File: src/rtl/sram512x8_pkg.sv
// sram512x8_pkg
//   Shared constants and types for the SRAM1RW512x8 front-end controller.
//   SRAM_ADDR_W / SRAM_DATA_W / SRAM_WORDS describe the macro geometry.
//   ctrl_state_t is the controller FSM state (zero-fill, then traffic).
package sram512x8_pkg;

    localparam int SRAM_ADDR_W = 9;
    localparam int SRAM_DATA_W = 8;
    localparam int SRAM_WORDS  = 512;

    typedef enum logic {
        INIT = 1'b0,
        RUN  = 1'b1
    } ctrl_state_t;

endpackage

File: src/rtl/sram_rsp_fifo.sv
// sram_rsp_fifo
//   Synchronous first-word-fall-through FIFO holding read responses.
//   Ports:
//     clk, rst          clock, synchronous active-high reset (pointers/count)
//     push, push_data   write one entry (caller guarantees space)
//     pop               remove head; ignored when empty
//     out_valid         FIFO non-empty
//     out_data          head entry, zero when empty
//     count             current occupancy 0..DEPTH
module sram_rsp_fifo #(
    parameter  int DEPTH = 4,
    parameter  int WIDTH = 8,
    localparam int PTR_W = (DEPTH > 1) ? $clog2(DEPTH) : 1,
    localparam int CNT_W = $clog2(DEPTH + 1)
) (
    input  logic             clk,
    input  logic             rst,
    input  logic             push,
    input  logic [WIDTH-1:0] push_data,
    input  logic             pop,
    output logic             out_valid,
    output logic [WIDTH-1:0] out_data,
    output logic [CNT_W-1:0] count
);

    logic [WIDTH-1:0] mem [DEPTH];
    logic [PTR_W-1:0] wr_ptr;
    logic [PTR_W-1:0] rd_ptr;
    logic             do_pop;

    // Explicit wrap so non-power-of-two depths work.
    function automatic logic [PTR_W-1:0] ptr_inc(input logic [PTR_W-1:0] p);
        return (p == PTR_W'(DEPTH - 1)) ? '0 : p + 1'b1;
    endfunction

    assign do_pop    = pop && (count != '0);
    assign out_valid = (count != '0);
    assign out_data  = out_valid ? mem[rd_ptr] : '0;

    always_ff @(posedge clk) begin
        if (rst) begin
            wr_ptr <= '0;
            rd_ptr <= '0;
            count  <= '0;
        end else begin
            if (push)   wr_ptr <= ptr_inc(wr_ptr);
            if (do_pop) rd_ptr <= ptr_inc(rd_ptr);
            case ({push, do_pop})
                2'b10:   count <= count + 1'b1;
                2'b01:   count <= count - 1'b1;
                default: count <= count;
            endcase
        end
    end

    // Storage carries no reset; only pointers and count define validity.
    always_ff @(posedge clk) begin
        if (push) mem[wr_ptr] <= push_data;
    end

endmodule

File: src/rtl/sram512x8_ctrl.sv
// sram512x8_ctrl
//   Front-end controller for one SRAM1RW512x8 macro (single port, 1-cycle
//   synchronous read, OEB-gated output). After reset the array is zero-filled,
//   then valid/ready requests are turned into registered SRAM pin commands.
//   Read data returns in order through a credit-managed response FIFO.
//   Ports:
//     clk, rst                       clock (also SRAM CE), sync active-high reset
//     req_valid/req_ready            request handshake
//     req_we, req_addr, req_wdata    1 = write / 0 = read, address, write data
//     rsp_valid/rsp_ready, rsp_data  in-order read responses (FWFT head)
//     init_done                      high once RUN is entered
//     sram_a/csb/web/oeb/i           registered SRAM controls
//     sram_o                         SRAM read data
module sram512x8_ctrl
    import sram512x8_pkg::*;
#(
    parameter int                NUM_WORDS  = SRAM_WORDS,
    parameter int                ADDR_W     = SRAM_ADDR_W,
    parameter int                DATA_W     = SRAM_DATA_W,
    parameter int                RSP_DEPTH  = 4,
    parameter int                INIT_EN    = 1,
    parameter logic [DATA_W-1:0] INIT_VALUE = 8'h00
) (
    input  logic              clk,
    input  logic              rst,
    input  logic              req_valid,
    output logic              req_ready,
    input  logic              req_we,
    input  logic [ADDR_W-1:0] req_addr,
    input  logic [DATA_W-1:0] req_wdata,
    output logic              rsp_valid,
    input  logic              rsp_ready,
    output logic [DATA_W-1:0] rsp_data,
    output logic              init_done,
    output logic [ADDR_W-1:0] sram_a,
    output logic              sram_csb,
    output logic              sram_web,
    output logic              sram_oeb,
    output logic [DATA_W-1:0] sram_i,
    input  logic [DATA_W-1:0] sram_o
);

    localparam int INIT_CNT_W = $clog2(NUM_WORDS + 1);
    localparam int FIFO_CNT_W = $clog2(RSP_DEPTH + 1);
    localparam int OCC_W      = FIFO_CNT_W + 1;

    ctrl_state_t           state;
    logic [INIT_CNT_W-1:0] init_cnt;
    logic [FIFO_CNT_W-1:0] fifo_count;
    logic                  req_acc;
    logic                  rd_acc;
    logic                  rsp_pop;
    logic                  rd_vld_p0;
    logic                  rd_vld_p1;
    logic [OCC_W-1:0]      occ_next;

    assign req_acc = req_valid && req_ready;
    assign rd_acc  = req_acc && !req_we;
    assign rsp_pop = rsp_valid && rsp_ready;

    // Credits in use after this edge: in-flight reads plus buffered words.
    // A capture only moves a credit from the pipe into the FIFO, so the
    // net change is just new reads minus pops.
    assign occ_next = OCC_W'(fifo_count) + OCC_W'(rd_vld_p0) + OCC_W'(rd_vld_p1)
                    + OCC_W'(rd_acc) - OCC_W'(rsp_pop);

    always_ff @(posedge clk) begin
        if (rst) begin
            if (INIT_EN != 0) state <= INIT;
            else              state <= RUN;
            init_cnt  <= '0;
            sram_csb  <= 1'b1;
            sram_web  <= 1'b1;
            sram_oeb  <= 1'b1;
            sram_a    <= '0;
            sram_i    <= '0;
            req_ready <= 1'b0;
            init_done <= 1'b0;
            rd_vld_p0 <= 1'b0;
            rd_vld_p1 <= 1'b0;
        end else begin
            // p0: read command registered; p1: SRAM executing the read.
            rd_vld_p0 <= rd_acc;
            rd_vld_p1 <= rd_vld_p0;
            case (state)
                INIT: begin
                    if (init_cnt == INIT_CNT_W'(NUM_WORDS)) begin
                        state     <= RUN;
                        sram_csb  <= 1'b1;
                        sram_web  <= 1'b1;
                        sram_oeb  <= 1'b0;
                        init_done <= 1'b1;
                        req_ready <= (occ_next < OCC_W'(RSP_DEPTH));
                    end else begin
                        sram_csb <= 1'b0;
                        sram_web <= 1'b0;
                        sram_a   <= init_cnt[ADDR_W-1:0];
                        sram_i   <= INIT_VALUE;
                        init_cnt <= init_cnt + 1'b1;
                    end
                end
                RUN: begin
                    sram_oeb  <= 1'b0;
                    init_done <= 1'b1;
                    req_ready <= (occ_next < OCC_W'(RSP_DEPTH));
                    if (req_acc) begin
                        sram_csb <= 1'b0;
                        sram_web <= ~req_we;
                        sram_a   <= req_addr;
                        sram_i   <= req_wdata;
                    end else begin
                        sram_csb <= 1'b1;
                        sram_web <= 1'b1;
                    end
                end
                default: state <= INIT;
            endcase
        end
    end

    // p2: sram_o captured into the response FIFO.
    sram_rsp_fifo #(
        .DEPTH (RSP_DEPTH),
        .WIDTH (DATA_W)
    ) u_rsp_fifo (
        .clk       (clk),
        .rst       (rst),
        .push      (rd_vld_p1),
        .push_data (sram_o),
        .pop       (rsp_pop),
        .out_valid (rsp_valid),
        .out_data  (rsp_data),
        .count     (fifo_count)
    );

    // Credits should make a capture into a full FIFO impossible.
    always @(posedge clk) begin
        if (!rst && rd_vld_p1) begin
            assert (fifo_count < FIFO_CNT_W'(RSP_DEPTH));
        end
    end

endmodule

File: config.mk
export PLATFORM = ihp-sg13g2
export DESIGN_NAME = sram512x8_ctrl
export DESIGN_NICKNAME = d
export VERILOG_FILES = /design/src/rtl/sram512x8_pkg.sv /design/src/rtl/sram_rsp_fifo.sv /design/src/rtl/sram512x8_ctrl.sv
export SDC_FILE = /design/constraint.sdc
export NUM_CORES = 1
export LEC_CHECK = 0
export BUFFER_PORTS_ARGS = -buffer_cell sg13g2_buf_2
export CAP_MARGIN = 10
export CORE_MARGIN = 22
export CORE_UTILIZATION = 50
export CTS_CLUSTER_DIAMETER = 200
export CTS_CLUSTER_SIZE = 7
export DETAILED_ROUTE_END_ITERATION = 7
export PLACE_DENSITY = 0.73
export SETUP_SLACK_MARGIN = 0.1
export SYNTH_ARGS = -nofsm -noshare
export SYNTH_HDL_FRONTEND = slang
export SYNTH_HIERARCHICAL = 1
export SYNTH_SLANG_ARGS = --single-unit
export TNS_END_PERCENT = 5
File: constraint.sdc
create_clock -name clk -period 1.4 [get_ports clk]
set_input_delay 0.14 -clock clk [delete_from_list [all_inputs] [get_ports clk]]
set_output_delay 0.14 -clock clk [all_outputs]
set_load 0.1 [all_outputs]
# Word level (Yosys, flattened, before mapping)
# Memories as Yosys holds them, arrays and structs flattened. A register that Yosys moved wholly into a read port is not among the register bits.
# Index checks and enable logic that the tools add are counted.
totals:
  inputBits: 30
  output_inout_bits: 31
  reg_bits: 42
  rom_bits: 0
  mem_bits_rw: 32
  latchBits: 0
  memories: 1
  wordCells: 71
mem_list:
  columns: ["name", "words", "width", "rd", "rd_ports_with_merged_regs", "wr", "line_no", "text"]
  rows:
  - ["u_rsp_fifo.mem", 4, 8, 1, 1, 1, "sram_rsp_fifo.sv:26", "logic [WIDTH-1:0] mem [DEPTH];"]
op_classes:
  n_mux: 26
  bitwise_logic: 3
  n_shift: 0
  add_sub_neg: 9
  magnitude_cmp: 1
  n_reduce_logical: 9
  n_mul: 0
  div_mod_pow: 0
  eq_ne: 8
ops:
  columns: ["op", "n"]
  rows:
  - ["two-way mux 8 bit", 3]
  - ["two-way mux 9 bit", 2]
  - ["one-hot mux 9 bit (2 select lines)", 1]
  - ["one-hot mux 8 bit (2 select lines)", 1]
  - ["adder 10 x 1 -> 10 bit, second input constant", 1]
  - ["equality test 10 bit, second input constant", 1]
  - ["one-hot mux 1 bit (2 select lines)", 5]
  - ["two-way mux 1 bit", 9]
  - ["adder 4 x 1 -> 4 bit", 2]
  - ["two-way mux 2 bit", 4]
  - ["equality test 2 bit, second input constant", 3]
  - ["one-hot mux 3 bit (2 select lines)", 1]
  - ["adder 2 x 1 -> 2 bit, second input constant", 2]
  - ["adder 3 x 1 -> 4 bit", 1]
  - ["logical AND 1 bit", 4]
  - ["< comparator 4 x 3 -> 1 bit, second input constant", 1]
  - ["inequality test 2 bit, second input constant", 2]
  - ["AND reduction 2 bit", 2]
  - ["subtractor 4 x 1 -> 4 bit", 1]
  - ["adder 3 x 1 -> 3 bit, second input constant", 1]
  - ["NOT 1 bit", 3]
  - ["nonzero test 3 bit", 1]
  - ["subtractor 3 x 1 -> 3 bit, second input constant", 1]
  - ["equality test 2 x 1 -> 1 bit, second input constant", 1]
  - ["3 further kinds", 3]

# Logic depth before layout (Yosys ltp)
# Gate-level depths: netlist of run 1.
logic_depth:
  ltp_word: 7
  ltp_mapped: 8
  mapped_depth_nobuf: 6

# Modules after synthesis
# Netlist of run 1, hierarchy kept.
modules_own_cells:
  columns: ["mod", "n_inst", "seq_area_each_um2", "area_per_inst_um2", "cells_per_inst"]
  rows:
  - ["sram_rsp_fifo", 1, 2008.5, 3431.0, 131]
  - ["sram512x8_ctrl", 1, 1714.6, 3242.0, 181]

# Worst setup path after synthesis of run 1
# OpenSTA, ideal clock, no wires.
synth_timing:
  path_type: "register to register"
  startpoint: "reg u_rsp_fifo.count[0]"
  endpoint: "reg req_ready"
  t_required_ps: 1269
  synth_period_minus_slack_ps: 1393
  path_buffers: 2
  setup_ps: 131
  stages_incl_launch_ff: 9
  setup_slack_ps: 7
  arrival_time_ps: 1261
  path_cell_list: "dfrbpq_1 -> or3_1 -> buf_4 -> and2_1 -> buf_1 -> nor4_1 -> nor3_1 -> a21o_1 -> nand4_1"
synth_via:
  elab_cells_between_ends: 9
  cone_classes: "add/sub: 4; order compare: 1; mux: 2; reduce/logical: 2"
synth_rtl:
  columns: ["element", "line_no", "text"]
  rows:
  - ["from (decl)", "sram_rsp_fifo.sv:23", "output logic [CNT_W-1:0] count"]
  - ["from (signal assigned)", "sram_rsp_fifo.sv:49", "2'b10: count <= count + 1'b1;"]
  - ["from (signal assigned)", "sram_rsp_fifo.sv:50", "2'b01: count <= count - 1'b1;"]
  - ["from (signal assigned)", "sram_rsp_fifo.sv:51", "default: count <= count;"]
  - ["nonzero test 3 bit *", "sram_rsp_fifo.sv:37", "assign out_valid = (count != '0);"]
  - ["named net rsp_valid", "sram512x8_ctrl.sv:31", "output logic rsp_valid,"]
  - ["logical AND 1 bit *", "sram512x8_ctrl.sv:59", "assign rsp_pop = rsp_valid && rsp_ready;"]
  - ["named net rsp_pop", "sram512x8_ctrl.sv:52", "logic rsp_pop;"]
  - ["subtractor 4 x 1 -> 4 bit *", "sram512x8_ctrl.sv:65", "+ OCC_W'(rd_acc) - OCC_W'(rsp_pop);"]
  - ["< comparator 4 x 3 -> 1 bit *", "sram512x8_ctrl.sv:93, sram512x8_ctrl.sv:105", null]
  - ["two-way mux 1 bit", "sram512x8_ctrl.sv:87", "if (init_cnt == INIT_CNT_W'(NUM_WORDS)) begin"]
  - ["one-hot mux 1 bit (2 select lines) *", "sram512x8_ctrl.sv:85", "case (state)"]
  - ["to (signal assigned)", "sram512x8_ctrl.sv:93", "req_ready <= (occ_next < OCC_W'(RSP_DEPTH));"]
  - ["to (signal assigned)", "sram512x8_ctrl.sv:105", "req_ready <= (occ_next < OCC_W'(RSP_DEPTH));"]
  - ["to (decl)", "sram512x8_ctrl.sv:27", "output logic req_ready,"]
# Mark *: on every way through the listed nets, which the timed path passes. The rest lies on a longest branch. The select of a mux whose other input is x is not followed.
# A chain may end at the register's enable or synchronous reset.

==> summary.md, run 1 <==
| Metric | Value |
|---|---|
| Post-synthesis compound-gate area fraction | `4.237%` |
| GRT Overall Usage | `6.132%` |
| Crit path required time | `1.26 ns` |
| Largest family of logic cells by synthesized area | `simple AND/OR/NAND/NOR gates` |
| Routed via count | `2639` |
| Placed cells | `456` |
| Failing checks | `fanout limit` |
| Layout cell share with drive strength beyond 1 | `20.48%` |
| Post-layout min period | `1.288 ns` |
| Initial antenna violation count | `0` |
| Final hold viol count | `0` |
| Core ar. | `13060 sq um` |
| Crit-path max FO | `8` |
| Layout Nets | `520` |
| Slew @ Worst Pin | `0.2880 ns` |
| Data arrival time at the worst-slack endpoint | `1.15 ns` |
| Metal3 wire len | `5040 um` |
| Cell Area, Synth | `6673 sq um` |
| DRT Wirelength | `11250 um` |
| Drt first pass iters | `4` |
| DIE AREA | `25450 sq um` |
| Die height | `159.5 um` |
| Peak Freq | `776.2 MHz` |
| CTS tree | `done` |
| Max VDD drop | `0.01573 V` |
| Clock transition at path regs | `0.03 ns` |
| Synth top area cells | `dfrbpq_1 (56%), mux2_1 (10%), mux4_1 (4.6%)` |
| Syn Area/Cell | `21.39 sq um` |
| Antenna diodes | `0` |
| Rel. slew slack | `88.51%` |
| Total grt overflow | `0` |
| Drt drc | `0` |
| Layout Cells excl Fill | `503` |
| FF+latch count, synth | `76` |
| Multiplexer area fraction after synthesis | `15.23%` |
| Wire length on Metal4 | `96 um` |
| Vias in the first global route | `2823` |
| Register area share after synthesis | `55.79%` |
| Xor/xnor cell area share of the yosys netlist | `3.263%` |
| Area leader, netlist | `dfrbpq_1` |
| Final setup TNS | `0 ns` |
| Status | `complete, but fails checks` |
| Max-fanout violation count | `1` |
| Clock sinks | `76` |
| Simple logic cell fraction of the synthesized area | `17.32%` |
| Final setup fails | `0` |
| Leak | `338.1 nW` |
| Max-cap viol count | `0` |
| Largest net degree at the start of global routing | `17` |
| Yosys warning count | `4` |
| Dpl hpwl | `8344 um` |
| Layout area overhead | `27.57%` |
| Die X | `159.5 um` |
| Final Cycle Share | `92.02%` |
| Hold Path Class | `primary input to register` |
| PortBufs | `60` |
| Clock latency on the worst-skew pair | `0.34 ns` |
| Total power | `4.753 mW` |
| Critical path class | `register to output pin` |
| Startpoint type of the worst setup path | `register` |
| Wl on Metal2 | `6112 um` |
| DRT antenna net count | `0` |
| Max-slew violation count | `0` |
| DR iter-0 viols | `108` |
| First-pass GRT wire length | `17580 um` |
| Synth cell types | `39` |
| # H-tree levels | `4` |
| PwrDens | `558.3 nW/um^2` |
| Initial Util | `51.08%` |
| WL per Instance | `22.37 um` |
| Vias/cell | `5.247` |
| Share of the synthesized area in the top cell type | `55.79%` |
| RSZ-0062 raised after global routing | `yes` |
| Std cell rows | `30` |
| Tapcells | `0` |
| Cts bufs inserted | `17` |
| Post-Synthesis Cells | `312` |
| Worst Skew | `0.01048 ns` |
| I/O pins | `61` |
| Final GP Congestion | `0.5571` |
| CTS Buffer Depth | `2` |
| CP Capture Type | `output pin` |
| Hold slack | `0.02564 ns` |
| Root Buffer | `buf_4` |
[path summary, 6_finish.rpt]
check	startpoint	endpoint	slack [ns]	depth (start not counted)
setup / recovery	register	rsp_data[1]	0.11	4
hold / removal	sram_o[4]	u_rsp_fifo/mem[3][4]	0.03	2
setup reg to reg	u_rsp_fifo/count[2]	u_rsp_fifo/count[1]	0.12	7
hold reg to reg	init_done	init_done	0.29	2
[synthesized netlist by cell type (all sizes together)]
library cell	count
mux2	39
a21o	3
nor2	41
nor4	6
dfrbpq	76
a22oi	9
and3	1
buf	17
nand2b	1
a221oi	1
or2	4
nand4	6
nand2	13
nor3	12
a21oi	9
inv	8
xnor2	8
tiehi	2
xor2	7
nand3b	2
or3	2
nand3	5
nor2b	11
and4	4
and2	12
o21ai	5
mux4	8
[per-layer routing]
layer   GRT usage, %  share of wire (%)
Metal3         9.962                 45
Metal4             0               0.85
Metal5             0                  0
Metal2         15.17                 54
[critical path: stages (launching register included)]
cell	delay [ns]
dfrbpq_1	0.18
buf_4	0.16
mux4_1	0.25
and2_1	0.09
buf_4	0.14
[stage by stage]
stage,area (sq um),setup slack [ns],util (%)
after floorplan,7223,0.1080,-
after global placement,7740,0.1907,59.25
after detailed placement,7740,0.1110,59.25
after CTS,8339,0.05634,63.83
after global routing,8513,0.02784,65.17
final,8513,0.1117,65.17
[report_power, final]
group	switching (mW)	internal [mW]
logic	0.0972	0.0909
registers	0.0253	2.99
clock network	0.593	0.957
[cell type report]
| cell class | count | area (sq um) |
|---|---|---|
| flip-flops and latches | 76 | 3727 |
| clock inverters | 4 | 21.77 |
| repair buffers | 102 | 1020 |
| inverters | 8 | 48.99 |
| clock buffers | 28 | 471.7 |
| fillers | 629 | 4551 |
| tie cells | 76 | 551.6 |
| multi-input cells | 209 | 2673 |
[placed cells by master (no fill, tap or decap), drive strengths merged, types with 9 or more instances in the layout]
| master | instances |
|---|---|
| tiehi | 76 |
| dfrbpq | 76 |
| mux2 | 39 |
| nor3 | 12 |
| nor2b | 11 |
| nand2 | 13 |
| inv | 12 |
| buf | 118 |
| a22oi | 9 |
| and2 | 12 |
| dlygate4sd3 | 12 |
| a21oi | 9 |
| nor2 | 41 |
[cells by family (layout without fill, tap and decap cells)]
family / count (synthesis) / after routing
AO/OA/AOI/OAI: 27 / 27
XOR/XNOR: 15 / 15
buffers and inverters: 25 / 142
flip-flops: 76 / 76
multiplexers: 47 / 47
other: 2 / 76
AND/OR/NAND/NOR: 120 / 120
[registers in the layout, indices dropped and copies added, names as in the netlist, 2 cells and up, named ones only]
register and cells:
u_rsp_fifo/mem 32, init_cnt 10, sram_a 9, sram_i 8
u_rsp_fifo/count 3, u_rsp_fifo/rd_ptr 2, u_rsp_fifo/wr_ptr 2
[timing repair]
item | 4_1_cts | 5_1_grt
hold endpoints to repair | 4 | 24
pin swaps | 1 | 2
hold buffers | 3 | 9
resized for setup | 11 | 2
endpoints found under the setup margin | 9 | 33
cloned | 0 | 0
setup buffers | 0 | 3
(Power assumes the default switching activity.)
==> run 2: changes to the inputs <==
==> constraint.sdc (replaced) <==
create_clock -name clk -period 1.4 [get_ports clk]
set_input_delay 0.14 -clock clk [delete_from_list [all_inputs] [get_ports clk]]
set_output_delay 0.14 -clock clk [all_outputs]
set_load 0.01 [all_outputs]
==> summary.md, run 2 (same netlist as run 1, synthesis figures left out) <==
| Metric | Value |
|---|---|
| Hold Crit Depth | `2` |
| First-pass GRT wire length | `17890 um` |
| Die height | `159.5 um` |
| Peak Freq | `808.6 MHz` |
| HP Start | `sram_o[0]` |
| CP Capture Type | `output pin` |
| Worst r2r src | `u_rsp_fifo/count[2]` |
| Root Buffer | `buf_4` |
| Drt drc | `0` |
| DRT Wirelength | `11390 um` |
| WL per Instance | `23.19 um` |
| Initial antenna violation count | `0` |
| Max-fanout violation count | `1` |
| RSZ-0062 raised after global routing | `yes` |
| DR iter-0 viols | `87` |
| CTS tree | `done` |
| Final hold viol count | `0` |
| Final setup TNS | `0 ns` |
| Tapcells | `0` |
| CTS Buffer Depth | `2` |
| Worst R2R End | `u_rsp_fifo/count[1]` |
| Clock sinks | `76` |
| Kind of cell adding the most delay to the critical path | `simple AND/OR/NAND/NOR gates` |
| Leak | `340.4 nW` |
| DIE AREA | `25450 sq um` |
| Worst Skew | `0.003316 ns` |
| Critical path, cell by cell | `or3_1 -> buf_2 -> and2_1 -> buf_2` |
| Total power | `4.609 mW` |
| Clock transition at path regs | `0.03 ns` |
| Dpl hpwl | `8528 um` |
| Clock latency on the worst-skew pair | `0.33 ns` |
| Std cell rows | `30` |
| Worst path max stage delay | `0.25 ns` |
| Hold Path Class | `primary input to register` |
| Startpoint type of the worst setup path | `register` |
| Cts bufs inserted | `17` |
| R2r setup slk | `0.17 ns` |
| Final setup fails | `0` |
| I/O pins | `61` |
| Total grt overflow | `0` |
| Max-cap viol count | `0` |
| Routed via count | `2636` |
| DRT antenna net count | `0` |
| Antenna diodes | `0` |
| Final Cycle Share | `88.33%` |
| Largest registers | `u_rsp_fifo/mem (32), init_cnt (10), sram_a (9)` |
| WHS Endpoint | `u_rsp_fifo/mem[1][0]` |
| PwrDens | `548.9 nW/um^2` |
| PortBufs | `60` |
| Register bank with the most flops | `u_rsp_fifo/mem` |
| # H-tree levels | `4` |
| Slew @ Worst Pin | `0.2971 ns` |
| Rel. slew slack | `88.15%` |
| Layout cell share with drive strength beyond 1 | `21.38%` |
| Status | `complete, but fails checks` |
| Initial Util | `51.08%` |
| Core ar. | `13060 sq um` |
| Data arrival time at the worst-slack endpoint | `1.10 ns` |
| Max VDD drop | `0.008297 V` |
| Slowest-stage cell, CP | `dfrbpq_1` |
| Commonest cells after routing, fill and taps aside | `dfrbpq_1 (76), tiehi (76), buf_2 (65)` |
| Drt first pass iters | `4` |
| Vias in the first global route | `2786` |
| CP Buf/Inv Count | `2` |
| Max-slew violation count | `0` |
| Crit path required time | `1.26 ns` |
| Layout Nets | `519` |
| Vias/cell | `5.369` |
| Hold slack | `0.02695 ns` |
| Layout area overhead | `25.83%` |
| Max reg flops | `32` |
| Largest net degree at the start of global routing | `17` |
| Cell mode on critical path | `buf_2` |
| GRT Overall Usage | `6.225%` |
| Die X | `159.5 um` |
| Path depth of the worst reg2reg path | `7` |
| Failing checks | `fanout limit` |
| Final GP Congestion | `0.5509` |
| Post-layout min period | `1.237 ns` |
| Crit-path max FO | `8` |
| Critical path class | `register to output pin` |
[run 2: changes by cell type in the layout (fill, tap and decap cells not counted), sizes merged]
cell         before  now
buf             118  105
dlygate4sd3      12   13
[run 2: timing repair]
action                                  4_1_cts  5_1_grt
hold buffers                                  6        7
setup buffers                                 0        2
endpoints found under the hold margin         9       13
resized for setup                             2        5
endpoints found under the setup margin        9       30
pin swaps                                     0        2
[run 2: metal layers]
| metal | GRT usage, % | routed length [um] | vias up |
|---|---|---|---|
| Metal5 | 0 | 0 | - |
| Metal4 | 0.1245 | 245 | 0 |
| Metal3 | 10.15 | 5067 | 33 |
| Metal2 | 15.22 | 6076 | 1166 |
| Metal1 | - | - | 1437 |
[run 2: through the flow]
| stage | utilization (%) | worst slack, ns | instance area [sq um] | std cells |
|---|---|---|---|---|
| floorplan | - | 0.1087 | 7210 | 386 |
| global placement | 59.19 | 0.1762 | 7733 | 455 |
| detailed placement | 59.19 | 0.1020 | 7733 | 455 |
| CTS | 63.17 | 0.09076 | 8252 | 482 |
| global route | 64.28 | 0.05412 | 8397 | 491 |
| finish | 64.28 | 0.1633 | 8397 | 491 |
[run 2: final cells by class]
type	count	area, sq um
multi-input cells	209	2684
inverters	8	48.99
repair buffers	101	976.1
clock buffers	17	391.9
clock inverters	4	21.77
tie cells	76	551.6
fillers	649	4667
flip-flops and latches	76	3723
[run 2: worst max path at each step]
stage | slack, ns | startpoint | endpoint | cells past startpoint
after floorplan | 0.11 | u_rsp_fifo/count[0] | req_ready | 8
after CTS | 0.09 | u_rsp_fifo/count[2] | u_rsp_fifo/count[1] | 7
after global routing | 0.05 | u_rsp_fifo/count[2] | rsp_data[2] | 4
after detailed placement | 0.10 | u_rsp_fifo/count[2] | u_rsp_fifo/count[1] | 7
final | 0.16 | u_rsp_fifo/count[2] | rsp_data[2] | 4
after global placement | 0.18 | u_rsp_fifo/count[2] | u_rsp_fifo/count[1] | 7
[run 2: worst reg2reg max path, stage delays in order (launching register included)]
cell and delay (ns):
dfrbpq_1 0.25, or3_1 0.16, and2_1 0.18, buf_2 0.15, nor2b_1 0.12, a21oi_1 0.05
a221oi_1 0.16, nor2_1 0.05
[run 2: report_power, final]
group / total (mW) / switching [mW] / internal [mW]
clock network: 1.43 / 0.560 / 0.868
registers: 3.01 / 0.0256 / 2.99
logic: 0.166 / 0.0739 / 0.0917
==> run 3: changes to the inputs <==
--- a/config.mk
+++ b/config.mk
@@ -12,7 +12,7 @@
 export CTS_CLUSTER_DIAMETER = 200
 export CTS_CLUSTER_SIZE = 7
 export DETAILED_ROUTE_END_ITERATION = 7
-export PLACE_DENSITY = 0.73
+export PLACE_DENSITY = 0.76
 export SETUP_SLACK_MARGIN = 0.1
 export SYNTH_ARGS = -nofsm -noshare
 export SYNTH_HDL_FRONTEND = slang
==> constraint.sdc (replaced) <==
create_clock -name clk -period 1.1 [get_ports clk]
set_input_delay 0.11 -clock clk [delete_from_list [all_inputs] [get_ports clk]]
set_output_delay 0.11 -clock clk [all_outputs]
set_load 0.01 [all_outputs]
==> summary.md, run 3 (same netlist as run 1, synthesis figures left out) <==
| Metric | Value |
|---|---|
| Status | `complete, but fails checks` |
| Failing checks | `fanout limit, setup timing` |
| PortBufs | `60` |
| GRT Overall Usage | `6.765%` |
| Max VDD drop | `0.007850 V` |
| Clock latency on the worst-skew pair | `0.33 ns` |
| RSZ-0062 raised after global routing | `yes` |
| Wire length on Metal4 | `201 um` |
| Clock sinks | `76` |
| Reg area | `3736 sq um` |
| Root Buffer | `buf_4` |
| Placed cells | `480` |
| Largest net degree at the start of global routing | `17` |
| Cts bufs inserted | `17` |
| Leak | `318.7 nW` |
| Cell mode on critical path | `buf_2` |
| Tapcells | `0` |
| Worst Skew | `0.006391 ns` |
| Drt drc | `0` |
| I/O pins | `61` |
| Routed via count | `2818` |
| DIE AREA | `25450 sq um` |
| DR iter-0 viols | `111` |
| CP Capture Type | `output pin` |
| Critical path class | `register to output pin` |
| PwrDens | `671.6 nW/um^2` |
| Area of the multi-input gates | `2785 sq um` |
| Worst setup margin | `-0.06149 ns` |
| Clock transition at path regs | `0.04 ns` |
| Slowest-stage cell, CP | `dfrbpq_2` |
| Wl on Metal2 | `7228 um` |
| Final Cycle Share | `105.6%` |
| Die height | `159.5 um` |
| Startpoint type of the worst setup path | `register` |
| Final setup fails | `28` |
| FILL cells | `586` |
| CP Buf/Inv Count | `3` |
| Commonest cells after routing, fill and taps aside | `tiehi (76), buf_2 (74), dfrbpq_1 (69)` |
| Hold Path Class | `primary input to register` |
| Layout cell share with drive strength beyond 1 | `27.93%` |
| Initial Util | `51.08%` |
| DP Worst Slack | `-0.07192 ns` |
| Crit-path max FO | `2` |
| Max-slew violation count | `0` |
| Largest registers | `u_rsp_fifo/mem (32), init_cnt (10), sram_a (9)` |
| Crit path required time | `0.99 ns` |
| Max reg flops | `32` |
| Final setup TNS | `-1.006 ns` |
| # H-tree levels | `4` |
| Worst path max stage delay | `0.18 ns` |
| Rel. slew slack | `87.34%` |
| Layout Cells excl Fill | `537` |
| Max-cap viol count | `0` |
| Commonest non-fill, non-tap cell in the layout | `tiehi` |
| Final GP Congestion | `0.5512` |
| First-pass GRT wire length | `19440 um` |
| Layout Nets | `554` |
| DRT antenna net count | `0` |
| Layout area overhead | `35.26%` |
| Std cell rows | `30` |
| Post-layout min period | `1.161 ns` |
| Die X | `159.5 um` |
| Core ar. | `13060 sq um` |
| Dpl hpwl | `8937 um` |
| Antenna diodes | `0` |
| Final hold viol count | `0` |
| Top layer in use | `Metal4` |
| Vias/cell | `5.248` |
| Util after Layout | `69.10%` |
| Peak Freq | `861.0 MHz` |
| CTS tree | `done` |
| Data arrival time at the worst-slack endpoint | `1.05 ns` |
| Max-fanout violation count | `1` |
| Total grt overflow | `0` |
| Kind of cell adding the most delay to the critical path | `buffers and inverters` |
| Slew @ Worst Pin | `0.3175 ns` |
| Critical path, cell by cell | `or3_1 -> buf_2 -> buf_2 -> and2_1 -> buf_2` |
| Vias in the first global route | `2943` |
| Drt first pass iters | `4` |
| CTS Buffer Depth | `2` |
| Register bank with the most flops | `u_rsp_fifo/mem` |
| WL per Instance | `23.52 um` |
| DRT Wirelength | `12630 um` |
| Initial antenna violation count | `0` |
| Metal3 wire len | `5202 um` |
-- run 3: cell count changes in the layout (fill, tap and decap cells not counted), moves of 4 or more --
cell	before	now
nor2b_1	8	1
nor4_2	2	6
buf_1	22	46
nor2b_2	3	10
buf_8	16	23
nor4_1	4	0
dfrbpq_1	76	69
dfrbpq_2	0	7
buf_2	65	74
dlygate4sd3_1	13	17
-- run 3: final cells by class --
cell class                      instances  share of cell area, %
Clock inverter                          4                 0.2412
Clock buffer                           28                  5.226
Sequential cell                        76                  41.39
Inverter                                8                 0.5427
Multi-Input combinational cell        209                  30.85
Tie cell                               76                  6.111
Timing Repair Buffer                  136                  15.64
-- run 3: path summary, 6_finish.rpt --
kind | start | endpoint | slack, ns | cells past startpoint
max | u_rsp_fifo/count[1] | rsp_data[0] | -0.06 | 5
min reg2reg | init_done | init_done | 0.29 | 2
min | rst | init_cnt[0] | 0.04 | 3
max reg2reg | init_cnt[1] | init_cnt[8] | -0.06 | 8
-- run 3: worst reg2reg max path: stages (launching register included) --
cell	delay (ns)
dfrbpq_2	0.20
buf_1	0.08
buf_2	0.09
nand2_1	0.10
nor4_2	0.16
buf_2	0.14
nand3_1	0.11
xnor2_1	0.12
nor2_1	0.05
-- run 3: what timing repair did --
item / in CTS / in global routing
endpoints found under the hold margin: 40 / 1
setup buffers: 3 / 5
gates resized for setup: 23 / 22
hold buffers: 16 / 1
pin swaps: 14 / 19
setup endpoints to repair: 39 / 46
-- run 3: per-stage QoR --
step,hold WS (ns),power [mW],cell area [sq um]
6_report,0.04289,6.062,9027
5_1_grt,0.03478,6.239,9027
4_1_cts,0.01882,6.082,8874
3_5_place_dp,0.2908,4.066,7998
3_3_place_gp,0.2803,4.058,7998
2_1_floorplan,0.1658,3.975,7270
-- run 3: where the power goes --
group          switching, mW  internal (mW)
clock network          0.763           1.22
registers             0.0296           3.81
logic                  0.109          0.136
total                  0.902           5.16
-- run 3: routing by layer --
metal / up-vias / global-route usage (%)
Metal4: 0 / 0
Metal3: 40 / 10.26
Metal5: - / 0
Metal2: 1252 / 17.69
Metal1: 1526 / -
